[src/rtl/pipeline_hazard_ctrl.sv]
// ============================================================================
//  Module   : pipeline_hazard_ctrl
//  Brief    : Stall/flush sequencer for a 5-stage pipeline. It handles
//             load-use hazards, taken branches, data-memory waits with a
//             timeout, and a pipe-clearing window after reset.
//  Revision : 1.0
// ============================================================================
`default_nettype none

module pipeline_hazard_ctrl #(
  parameter int RESET_CYCLES = 2,
  parameter int MEM_TIMEOUT  = 16
) (
  input  logic        clk,
  input  logic        reset,
  input  logic [4:0]  id_rs,
  input  logic [4:0]  id_rt,
  input  logic        ex_mem_read,
  input  logic [4:0]  ex_rt,
  input  logic        branch_taken,
  input  logic        dm_req,
  input  logic        dm_ready,
  output logic        pc_en,
  output logic        if_id_en,
  output logic        if_id_flush,
  output logic        id_ex_en,
  output logic        id_ex_flush,
  output logic        ex_dm_en,
  output logic        dm_wb_en,
  output logic        dm_wb_bubble,
  output logic        mem_timeout_err,
  output logic [15:0] stall_count
);

  typedef enum logic [1:0] {
    S_HOLD     = 2'd0,
    S_RUN      = 2'd1,
    S_MEM_WAIT = 2'd2,
    S_ERROR    = 2'd3
  } state_t;

  localparam logic [3:0]  C_HOLD_INIT = 4'(RESET_CYCLES);
  localparam logic [7:0]  C_TIMEOUT   = 8'(MEM_TIMEOUT);
  localparam logic [15:0] C_COUNT_MAX = 16'hFFFF;

  state_t      state_q, state_d;
  logic [3:0]  hold_cnt_q, hold_cnt_d;
  logic [7:0]  wait_cnt_q, wait_cnt_d;
  logic [15:0] stall_count_q, stall_count_d;

  logic w_mem_stall;
  logic w_load_use;
  logic w_run_eval;
  logic w_freeze;

  assign w_mem_stall = dm_req & ~dm_ready;
  assign w_load_use  = ex_mem_read && (ex_rt != 5'd0) &&
                       ((ex_rt == id_rs) || (ex_rt == id_rt));

  always_ff @(posedge clk or posedge reset) begin
    if (reset) begin
      state_q       <= S_HOLD;
      hold_cnt_q    <= C_HOLD_INIT;
      wait_cnt_q    <= 8'd0;
      stall_count_q <= 16'd0;
    end else begin
      state_q       <= state_d;
      hold_cnt_q    <= hold_cnt_d;
      wait_cnt_q    <= wait_cnt_d;
      stall_count_q <= stall_count_d;
    end
  end

  always_comb begin
    state_d         = state_q;
    hold_cnt_d      = hold_cnt_q;
    wait_cnt_d      = wait_cnt_q;
    stall_count_d   = stall_count_q;
    w_run_eval      = 1'b0;
    w_freeze        = 1'b0;
    pc_en           = 1'b0;
    if_id_en        = 1'b0;
    if_id_flush     = 1'b0;
    id_ex_en        = 1'b0;
    id_ex_flush     = 1'b0;
    ex_dm_en        = 1'b0;
    dm_wb_en        = 1'b0;
    dm_wb_bubble    = 1'b0;
    mem_timeout_err = 1'b0;

    case (state_q)
      S_HOLD: begin
        if_id_en     = 1'b1;
        id_ex_en     = 1'b1;
        ex_dm_en     = 1'b1;
        dm_wb_en     = 1'b1;
        if_id_flush  = 1'b1;
        id_ex_flush  = 1'b1;
        dm_wb_bubble = 1'b1;
        hold_cnt_d   = hold_cnt_q - 4'd1;
        if (hold_cnt_q == 4'd1) begin
          state_d = S_RUN;
        end
      end
      S_RUN: begin
        if (w_mem_stall) begin
          w_freeze   = 1'b1;
          state_d    = S_MEM_WAIT;
          wait_cnt_d = 8'd1;
        end else begin
          w_run_eval = 1'b1;
        end
      end
      S_MEM_WAIT: begin
        // dm_req is not consulted here: only dm_ready ends the wait.
        if (dm_ready) begin
          w_run_eval = 1'b1;
          state_d    = S_RUN;
          wait_cnt_d = 8'd0;
        end else begin
          w_freeze   = 1'b1;
          wait_cnt_d = wait_cnt_q + 8'd1;
          if (wait_cnt_q == C_TIMEOUT) begin
            state_d = S_ERROR;
          end
        end
      end
      default: begin
        mem_timeout_err = 1'b1;
      end
    endcase

    if (w_freeze) begin
      dm_wb_en     = 1'b1;
      dm_wb_bubble = 1'b1;
    end

    if (w_run_eval) begin
      pc_en    = 1'b1;
      if_id_en = 1'b1;
      id_ex_en = 1'b1;
      ex_dm_en = 1'b1;
      dm_wb_en = 1'b1;
      // A taken branch squashes the consumer, so a same-cycle load-use is moot.
      if (branch_taken) begin
        if_id_flush = 1'b1;
        id_ex_flush = 1'b1;
      end else if (w_load_use) begin
        pc_en       = 1'b0;
        if_id_en    = 1'b0;
        id_ex_flush = 1'b1;
      end
    end

    if (((state_q == S_RUN) || (state_q == S_MEM_WAIT)) && !pc_en &&
        (stall_count_q != C_COUNT_MAX)) begin
      stall_count_d = stall_count_q + 16'd1;
    end
  end

  assign stall_count = stall_count_q;

endmodule

`default_nettype wire
[config.mk]
export PLATFORM = ihp-sg13g2
export DESIGN_NAME = pipeline_hazard_ctrl
export DESIGN_NICKNAME = d
export VERILOG_FILES = /design/src/rtl/pipeline_hazard_ctrl.sv
export SDC_FILE = /design/constraint.sdc
export NUM_CORES = 1
export LEC_CHECK = 0
export ABC_AREA = 1
export BUFFER_PORTS_ARGS = -buffer_cell sg13g2_buf_2
export CAP_MARGIN = 25
export CORE_MARGIN = 24
export CORE_UTILIZATION = 42
export CTS_BUF_LIST = sg13g2_buf_4 sg13g2_buf_8
export DETAILED_ROUTE_END_ITERATION = 16
export PLACE_DENSITY = 0.75
export SYNTH_ARGS = -nofsm -noshare
export SYNTH_HDL_FRONTEND = slang
export SYNTH_SLANG_ARGS = --single-unit
[constraint.sdc]
create_clock -name clk -period 2.1 [get_ports clk]
set_clock_uncertainty 0.1 [all_clocks]
set_input_delay 0 -clock clk [delete_from_list [all_inputs] [get_ports clk]]
set_output_delay 0 -clock clk [all_outputs]
set_load 0.01 [all_outputs]
==> impl_metrics.ini, run 1 <==
[pwr]
p_clk_frac = 0.152
p_int_mw = 1.36
ir_worst_vdd_mv = 4.38
p_sw_mw = 0.565
pwr-share-comb = 0.311
pwr-share-seq = 0.537
powerDensity_nw_per_um2 = 510
switching_share = 0.293
p_leak_nw = 228

[drt]
totalWireLength_mm = 5.85
dr.pass1.iters = 5
wl_metal4_um = 39
vias_per_cell = 5.04
metal2_length_mm = 3.34
wl_metal3_mm = 2.47
num_vias = 1472
ant_nets = 0
drt_iter0_drc = 65
drc = 0
avgRoutedWirePerCell_um = 20.0

[final_layout]
syn2layout_area_growth_pct = 20.1
nets = 313
stdcell_count = 292
diodes = 0
fillers = 429
drive_gt1_frac = 0.209

[floorplan]
start_util = 0.438
core_sq_um = 7190
ios = 46
taps = 0
design.die.area_sq_um = 18100
std_cell_rows = 22
die_w_um = 135
fp.dieH_um = 135

[timing]
fin_crit_ns = 1.85
period_share = 0.881
worst_pin_slew_ns = 0.239
fanout_violations = 0
rsz0062_at_grt = no
tns_ns = 0
max_clock_freq_ghz = 0.541
hold_viol = 0
drv_slew = 0
final-setup-viol-count = 0
setup_slack_ns = 0.250
slew_headroom = 0.905

[place]
hpwl_mm = 4.76
dp_cells = 277
portBuffers = 45
gp_congestion = 0.544
pre_cts_ws_ns = 0.211

[yosys]
ys_ff_latch = 30
syn_avg_cell_area_sq_um = 14.0
syn_area_sq_um = 3150
yosysUniqueCellTypes = 25
yosysSeqAreaShare = 0.467
synthFlopType = dfrbpq_1
syn_nets = 246
yosys_warnings = 1
synth_cells = 225

[flow_run]
cap_violations = 0

[global_routing]
grt_start_max_net_pins = 9
grt_pass1_vias = 1530
grtUsageTotal = 0.0471
grt_pass1_wl_mm = 9.24
grt-ovfl-total = 0
antenna_found_initial = 0

[cts]
htreeDepth = 3
cts_buffers = 9
path_clk_slew_ns = 0.04
cts_tree = done
clockBufferDepth = 2
cts_num_sinks = 30
insertion_delay_ns = 0.22
root_buffer = buf_4

[worst_setup_path]
required_ns = 2.11
cp_max_fo = 8
worst-setup-path-type = reg -> reg
startpoint_type = register
cp_data_arrival_time_ns = 1.86
cp-end-kind = register

[hold_path]
hold_path.class = in -> reg

[status]
status = complete, no violations
==> critical path: stages (launching register included) <==
cell and delay (ns):
dfrbpq_1 0.23, nand2_2 0.09, nor3_2 0.10, nand4_1 0.17, nor3_2 0.12, nand4_1 0.16, nor3_2 0.15, nand3_1 0.13
buf_1 0.16, buf_1 0.17, nand2_1 0.07, nand2_1 0.06, nand2_1 0.03
==> repair_timing <==
action / CTS / global route
setup buffers: 0 / 1
gates resized for setup: 0 / 0
endpoints found under the hold margin: 4 / 0
endpoints found under the setup margin: 0 / 4
hold buffers: 3 / 0
==> registers in the layout (all words and copies together), names as in the netlist <==
register / flops
state_q: 2
stall_count: 16
hold_cnt_q: 4
wait_cnt_q: 8
==> kinds of logic (layout without fill, tap and decap cells) <==
group | after synthesis | in the layout | share of synthesized area
AO/OA/AOI/OAI | 13 | 13 | 0.0386
XOR/XNOR | 19 | 19 | 0.0876
buffers and inverters | 34 | 101 | 0.0703
AND/OR/NAND/NOR | 129 | 129 | 0.337
flip-flops | 30 | 30 | 0.467
==> final timing paths <==
kind	endpoint	from	cells after the start	slack, ns
worst max-delay path	stall_count[4]	stall_count[0]	12	0.25
worst min-delay path	state_q[1]	dm_req	5	0.06
worst max register to register	stall_count[4]	stall_count[0]	12	0.25
worst min register to register	hold_cnt_q[3]	hold_cnt_q[3]	1	0.18
max in group asynchronous	stall_count[8]	reset	5	1.06
min in group asynchronous	stall_count[14]	reset	3	0.29
==> final cells by class <==
class	count	area, sq um	share of cell area
Clock buffer	9	131	0.0346
Clock inverter	2	10.9	0.00288
Inverter	30	167	0.0442
Multi-Input combinational cell	161	1460	0.386
Sequential cell	30	1470	0.389
Timing Repair Buffer	60	544	0.144
==> cells in the mapped netlist (all sizes together), types with 2 or more instances <==
master	count	area share
nand4	3	0.010
nand3b	2	0.0081
nor2b	2	0.0058
xor2	10	0.046
xnor2	9	0.041
nor4	2	0.0069
nand2	55	0.13
buf	4	0.017
dfrbpq	30	0.47
nor3	13	0.044
o21ai	5	0.014
nor2	31	0.071
nand3	18	0.052
a21oi	7	0.020
inv	30	0.053
==> placed cells by master, fill, tap and decap left out, drive strengths merged <==
cell         count
nor4             2
nand4            3
and2             1
nand3           18
or2              1
nor3            13
xor2            10
nor2            31
nand2b           1
xnor2            9
dfrbpq          30
nand2           55
nor2b            2
o21ai            5
dlygate4sd3      3
buf             66
nand3b           2
a21o             1
inv             32
a21oi            7
==> power by group through the flow <==
stage               Sequential (mW)  Clock [mW]  Combinational, mW
finish                         1.04       0.293              0.599
global route                   1.05       0.326              0.690
CTS                            1.04       0.300              0.611
detailed placement             1.04           0              0.604
global placement               1.04           0              0.596
floorplan                      1.04           0              0.369
==> metrics by stage <==
stage | area (sq um) | util | hold slack, ns | power [mW]
finish | 3780 | 0.526 | 0.0647 | 1.93
global route | 3780 | 0.526 | 0.0863 | 2.07
CTS | 3770 | 0.525 | 0.0578 | 1.95
detailed placement | 3580 | 0.498 | 0.145 | 1.65
global placement | 3580 | 0.498 | 0.136 | 1.64
floorplan | 3150 | - | 0.0251 | 1.41
==> metal layers <==
layer,global-route usage,share of wire
Metal2,0.118,0.57
Metal3,0.0743,0.42
Metal4,0.00129,0.0067
Metal5,0,0
Note: power is estimated with default switching activity, not from simulation.
==> run 2, diff against run 1 <==
--- a/config.mk
+++ b/config.mk
@@ -14,2 +14,3 @@
 export DETAILED_ROUTE_END_ITERATION = 16
+export GPL_TIMING_DRIVEN = 0
 export PLACE_DENSITY = 0.75
==> constraint.sdc (replaced) <==
create_clock -name clk -period 2.1 [get_ports clk]
set_clock_uncertainty 0.1 [all_clocks]
set_input_delay 0.315 -clock clk [delete_from_list [all_inputs] [get_ports clk]]
set_output_delay 0.315 -clock clk [all_outputs]
set_load 0.01 [all_outputs]
==> impl_metrics.ini, run 2 (synthesis gave the netlist of run 1 again) <==
[pwr]
p_clk_frac = 0.151
p_leak_nw = 227
switching_share = 0.297
p_sw_mw = 0.577
pwr-share-comb = 0.314
ir_worst_vdd_mv = 2.93
p_int_mw = 1.37
pwr-share-seq = 0.534
powerDensity_nw_per_um2 = 514

[worst_setup_path]
required_ns = 2.10
ff2ff_setup_slack_ns = 0.12
worst_path_largest_cell_delay_ns = 0.23
startpoint_type = register
cp-end-kind = register
crit_slowest_cell = dfrbpq_1
crit_top_cell = nor3_2
cp_data_arrival_time_ns = 1.98
cp_max_fo = 8
cp_cell_sequence = nand2_2, nor3_2, nand4_1, nor3_2, nand4_1, nor3_2, nand3_1, buf_4, buf_2, nand2_2, buf_1, nand2_1, nand2_1
worst-setup-path-type = reg -> reg

[status]
status = complete, no violations

[drt]
drc = 0
drt_iter0_drc = 93
dr.pass1.iters = 4
vias_per_cell = 5.19
wl_metal4_um = 20
wl_metal3_mm = 2.51
num_vias = 1516
ant_nets = 0
totalWireLength_mm = 5.97
avgRoutedWirePerCell_um = 20.4
metal2_length_mm = 3.44

[cts]
root_buffer = buf_4
cts_num_sinks = 30
cts_buffers = 9
path_clk_slew_ns = 0.04
insertion_delay_ns = 0.22
clockBufferDepth = 2
cts.hold.buffers_added = 0
htreeDepth = 3
cts_tree = done

[floorplan]
die_w_um = 135
std_cell_rows = 22
design.die.area_sq_um = 18100
taps = 0
core_sq_um = 7190
start_util = 0.438
fp.dieH_um = 135
ios = 46

[timing]
drv_slew = 0
hold_ws_ns = 0.189
final-setup-viol-count = 0
tns_ns = 0
fanout_violations = 0
period_share = 0.940
fin_crit_ns = 1.98
hold_viol = 0
max_clock_freq_ghz = 0.506
worst_pin_slew_ns = 0.328
slew_headroom = 0.869

[final_layout]
drive_gt1_frac = 0.229
layout_common_cells = nand2_1 (53), buf_2 (48), nor2_1 (31)
nets = 313
largest_register_ffs = 16
fillers = 430
final_util = 0.527
diodes = 0
syn2layout_area_growth_pct = 20.2
final_common_cell = nand2_1

[global_routing]
grt_pass1_wl_mm = 9.50
grt_pass1_vias = 1556
grtUsageTotal = 0.0480
antenna_found_initial = 0
grt-ovfl-total = 0
grt_start_max_net_pins = 9

[place]
gp_congestion = 0.537
hpwl_mm = 4.80
portBuffers = 45

[hold_path]
hold_path.class = reg -> reg

[flow_run]
cap_violations = 0
[run 2: worst max-delay path, delay by kind of cell, from the launching register on]
| kind | cells | cell delay [ns] |
|---|---|---|
| buffers and inverters | 3 | 0.39 |
| flip-flops | 1 | 0.23 |
| AND/OR/NAND/NOR | 10 | 1.14 |
[run 2: worst paths after layout]
check                          startpoint        endpoint  depth (start not counted)
max                        stall_count[1]  stall_count[7]                         13
min                         hold_cnt_q[3]   hold_cnt_q[3]                          1
max reg2reg                stall_count[1]  stall_count[7]                         13
min reg2reg                 hold_cnt_q[3]   hold_cnt_q[3]                          1
max in group asynchronous           reset   wait_cnt_q[0]                          5
min in group asynchronous           reset   wait_cnt_q[6]                          3
[run 2: power by group through the flow]
| stage | Combinational [mW] | Sequential [mW] | Clock (mW) |
|---|---|---|---|
| final | 0.611 | 1.04 | 0.295 |
| after global routing | 0.696 | 1.05 | 0.327 |
| after CTS | 0.622 | 1.04 | 0.303 |
| after detailed placement | 0.618 | 1.05 | 0 |
| after global placement | 0.589 | 1.04 | 0 |
| after floorplan | 0.369 | 1.04 | 0 |
[run 2: layout make-up]
| class | count | area, sq um | area share |
|---|---|---|---|
| plain buffers | 4 | 54.4 | 0.0144 |
| clock buffers | 9 | 131 | 0.0345 |
| clock inverters | 2 | 10.9 | 0.00288 |
| inverters | 30 | 167 | 0.0441 |
| multi-input cells | 161 | 1460 | 0.385 |
| flip-flops and latches | 30 | 1470 | 0.389 |
| repair buffers | 56 | 492 | 0.130 |
[run 2: repair_timing]
action / in CTS / in global routing
gates resized for setup: 0 / 3
pin swaps: 0 / 1
setup endpoints to repair: 11 / 11
setup buffers: 1 / 1
[run 2: per-stage QoR]
| step | cells | worst slack [ns] | instance area (sq um) | power, mW |
|---|---|---|---|---|
| 2_1_floorplan | 225 | 0.482 | 3150 | 1.41 |
| 3_3_place_gp | 270 | 0.253 | 3560 | 1.63 |
| 3_5_place_dp | 279 | -0.0205 | 3620 | 1.66 |
| 4_1_cts | 291 | 0.0433 | 3770 | 1.96 |
| 5_1_grt | 292 | -0.00254 | 3780 | 2.08 |
| 6_report | 292 | 0.125 | 3780 | 1.94 |
[run 2: layer usage]
layer,GRT usage,vias to the layer above,share of wire
Metal5,0,-,0
Metal4,0,0,0.0034
Metal3,0.0737,6,0.42
Metal2,0.124,645,0.58
Metal1,-,865,-
==> run 3, diff against run 2 <==
- REMOVE_ABC_BUFFERS: default -> 1
==> impl_metrics.ini, run 3 (synthesis gave the netlist of run 1 again) <==
[cts]
root_buffer = buf_4
cts_buffers = 9
insertion_delay_ns = 0.22
cts_num_sinks = 30
clockBufferDepth = 2
path_clk_slew_ns = 0.04
htreeDepth = 3
cts_tree = done

[floorplan]
design.die.area_sq_um = 18100
die_w_um = 135
std_cell_rows = 22
start_util = 0.438
core_sq_um = 7190
ios = 46
fp.dieH_um = 135
taps = 0

[worst_setup_path]
cp_max_fo = 8
worst_path_largest_cell_delay_ns = 0.24
required_ns = 2.10
ff2ff_setup_slack_ns = 0.19
crit_slowest_cell = dfrbpq_1
crit_family = simple AND/OR/NAND/NOR gates
cp_cell_sequence = nand2_2, nor3_2, nand4_1, nor3_2, nand4_1, nor3_2, nand3_1, buf_1, buf_2, nand2_2, buf_2, nand2_1, nand2_1
cp-end-kind = register
cp_data_arrival_time_ns = 1.91
crit_top_cell = nor3_2
critical_path_buf_inv_count = 3
startpoint_type = register
worst-setup-path-type = reg -> reg

[timing]
max_clock_freq_ghz = 0.525
rsz0062_at_grt = no
final-setup-viol-count = 0
tns_ns = 0
fanout_violations = 0
worst_pin_slew_ns = 0.308
period_share = 0.907
hold_viol = 0
drv_slew = 0
fin_crit_ns = 1.91
slew_headroom = 0.877

[drt]
totalWireLength_mm = 5.70
num_vias = 1477
wl_metal3_mm = 2.48
drc = 0
vias_per_cell = 5.09
ant_nets = 0
avgRoutedWirePerCell_um = 19.6
drt_iter0_drc = 52
wl_metal4_um = 33
dr.pass1.iters = 4
metal2_length_mm = 3.18

[global_routing]
antenna_found_initial = 0
grt_pass1_wl_mm = 8.99
grt-ovfl-total = 0
grt_start_max_net_pins = 9
grtUsageTotal = 0.0455
grt_pass1_vias = 1515

[pwr]
p_leak_nw = 231
ir_worst_vdd_mv = 4.10
powerDensity_nw_per_um2 = 515
power_mw = 1.93

[final_layout]
syn2layout_area_growth_pct = 18.8
seq_area_sq_um = 1470
fillers = 427
largest_register_ffs = 16
layout_common_cells = nand2_1 (53), buf_2 (47), nor2_1 (31)
diodes = 0
nets = 311
final_common_cell = nand2_1
drive_gt1_frac = 0.217
multi_input_area_sq_um = 1460
fin_area_sq_um = 3740

[status]
status = complete, no violations

[place]
portBuffers = 45
gp_congestion = 0.538
dpl-instance-area_sq_um = 3580
hpwl_mm = 4.69

[hold_path]
hold_path.class = reg -> reg

[flow_run]
cap_violations = 0
==> run 3: report_power, final <==
| part | internal [mW] | switching [mW] |
|---|---|---|
| Combinational | 0.242 | 0.357 |
| Clock | 0.159 | 0.133 |
| Sequential | 0.959 | 0.0770 |
| Total | 1.36 | 0.567 |
==> run 3: worst paths after layout <==
kind	start	to	cells past startpoint
worst min register to register	hold_cnt_q[3]	hold_cnt_q[3]	1
worst max-delay path	stall_count[0]	stall_count[1]	13
worst min-delay path	hold_cnt_q[3]	hold_cnt_q[3]	1
min in group asynchronous	reset	wait_cnt_q[0]	4
max in group asynchronous	reset	wait_cnt_q[2]	4
worst max register to register	stall_count[0]	stall_count[1]	13
==> run 3: layout make-up <==
cell class / count / area share
inverter: 30 / 0.0446
multi-input combinational: 161 / 0.389
clock inverter: 2 / 0.00291
timing repair buffer: 58 / 0.135
sequential: 30 / 0.393
clock buffer: 9 / 0.0349
==> run 3: repair_timing <==
action / in CTS / in global routing
pin swaps: 0 / 0
hold buffers: 0 / 0
resized for setup: 0 / 2
setup buffers: 1 / 1
endpoints found under the setup margin: 8 / 8
==> run 3: layer usage <==
metal   up-vias  track usage  part of all wire
Metal1      866            -                 -
Metal2      605        0.114              0.56
Metal3        6       0.0719              0.43
Metal4        0     0.000516            0.0058
Metal5        -            0                 0
==> run 3: metrics by stage <==
step | setup slack (ns) | hold slack, ns | util | cells
floorplan | 0.134 | 0.157 | - | 221
global placement | -0.255 | 0.169 | 0.487 | 266
detailed placement | -0.0349 | 0.169 | 0.498 | 277
CTS | 0.0468 | 0.180 | 0.519 | 289
global route | 0.00754 | 0.205 | 0.521 | 290
finish | 0.195 | 0.181 | 0.521 | 290
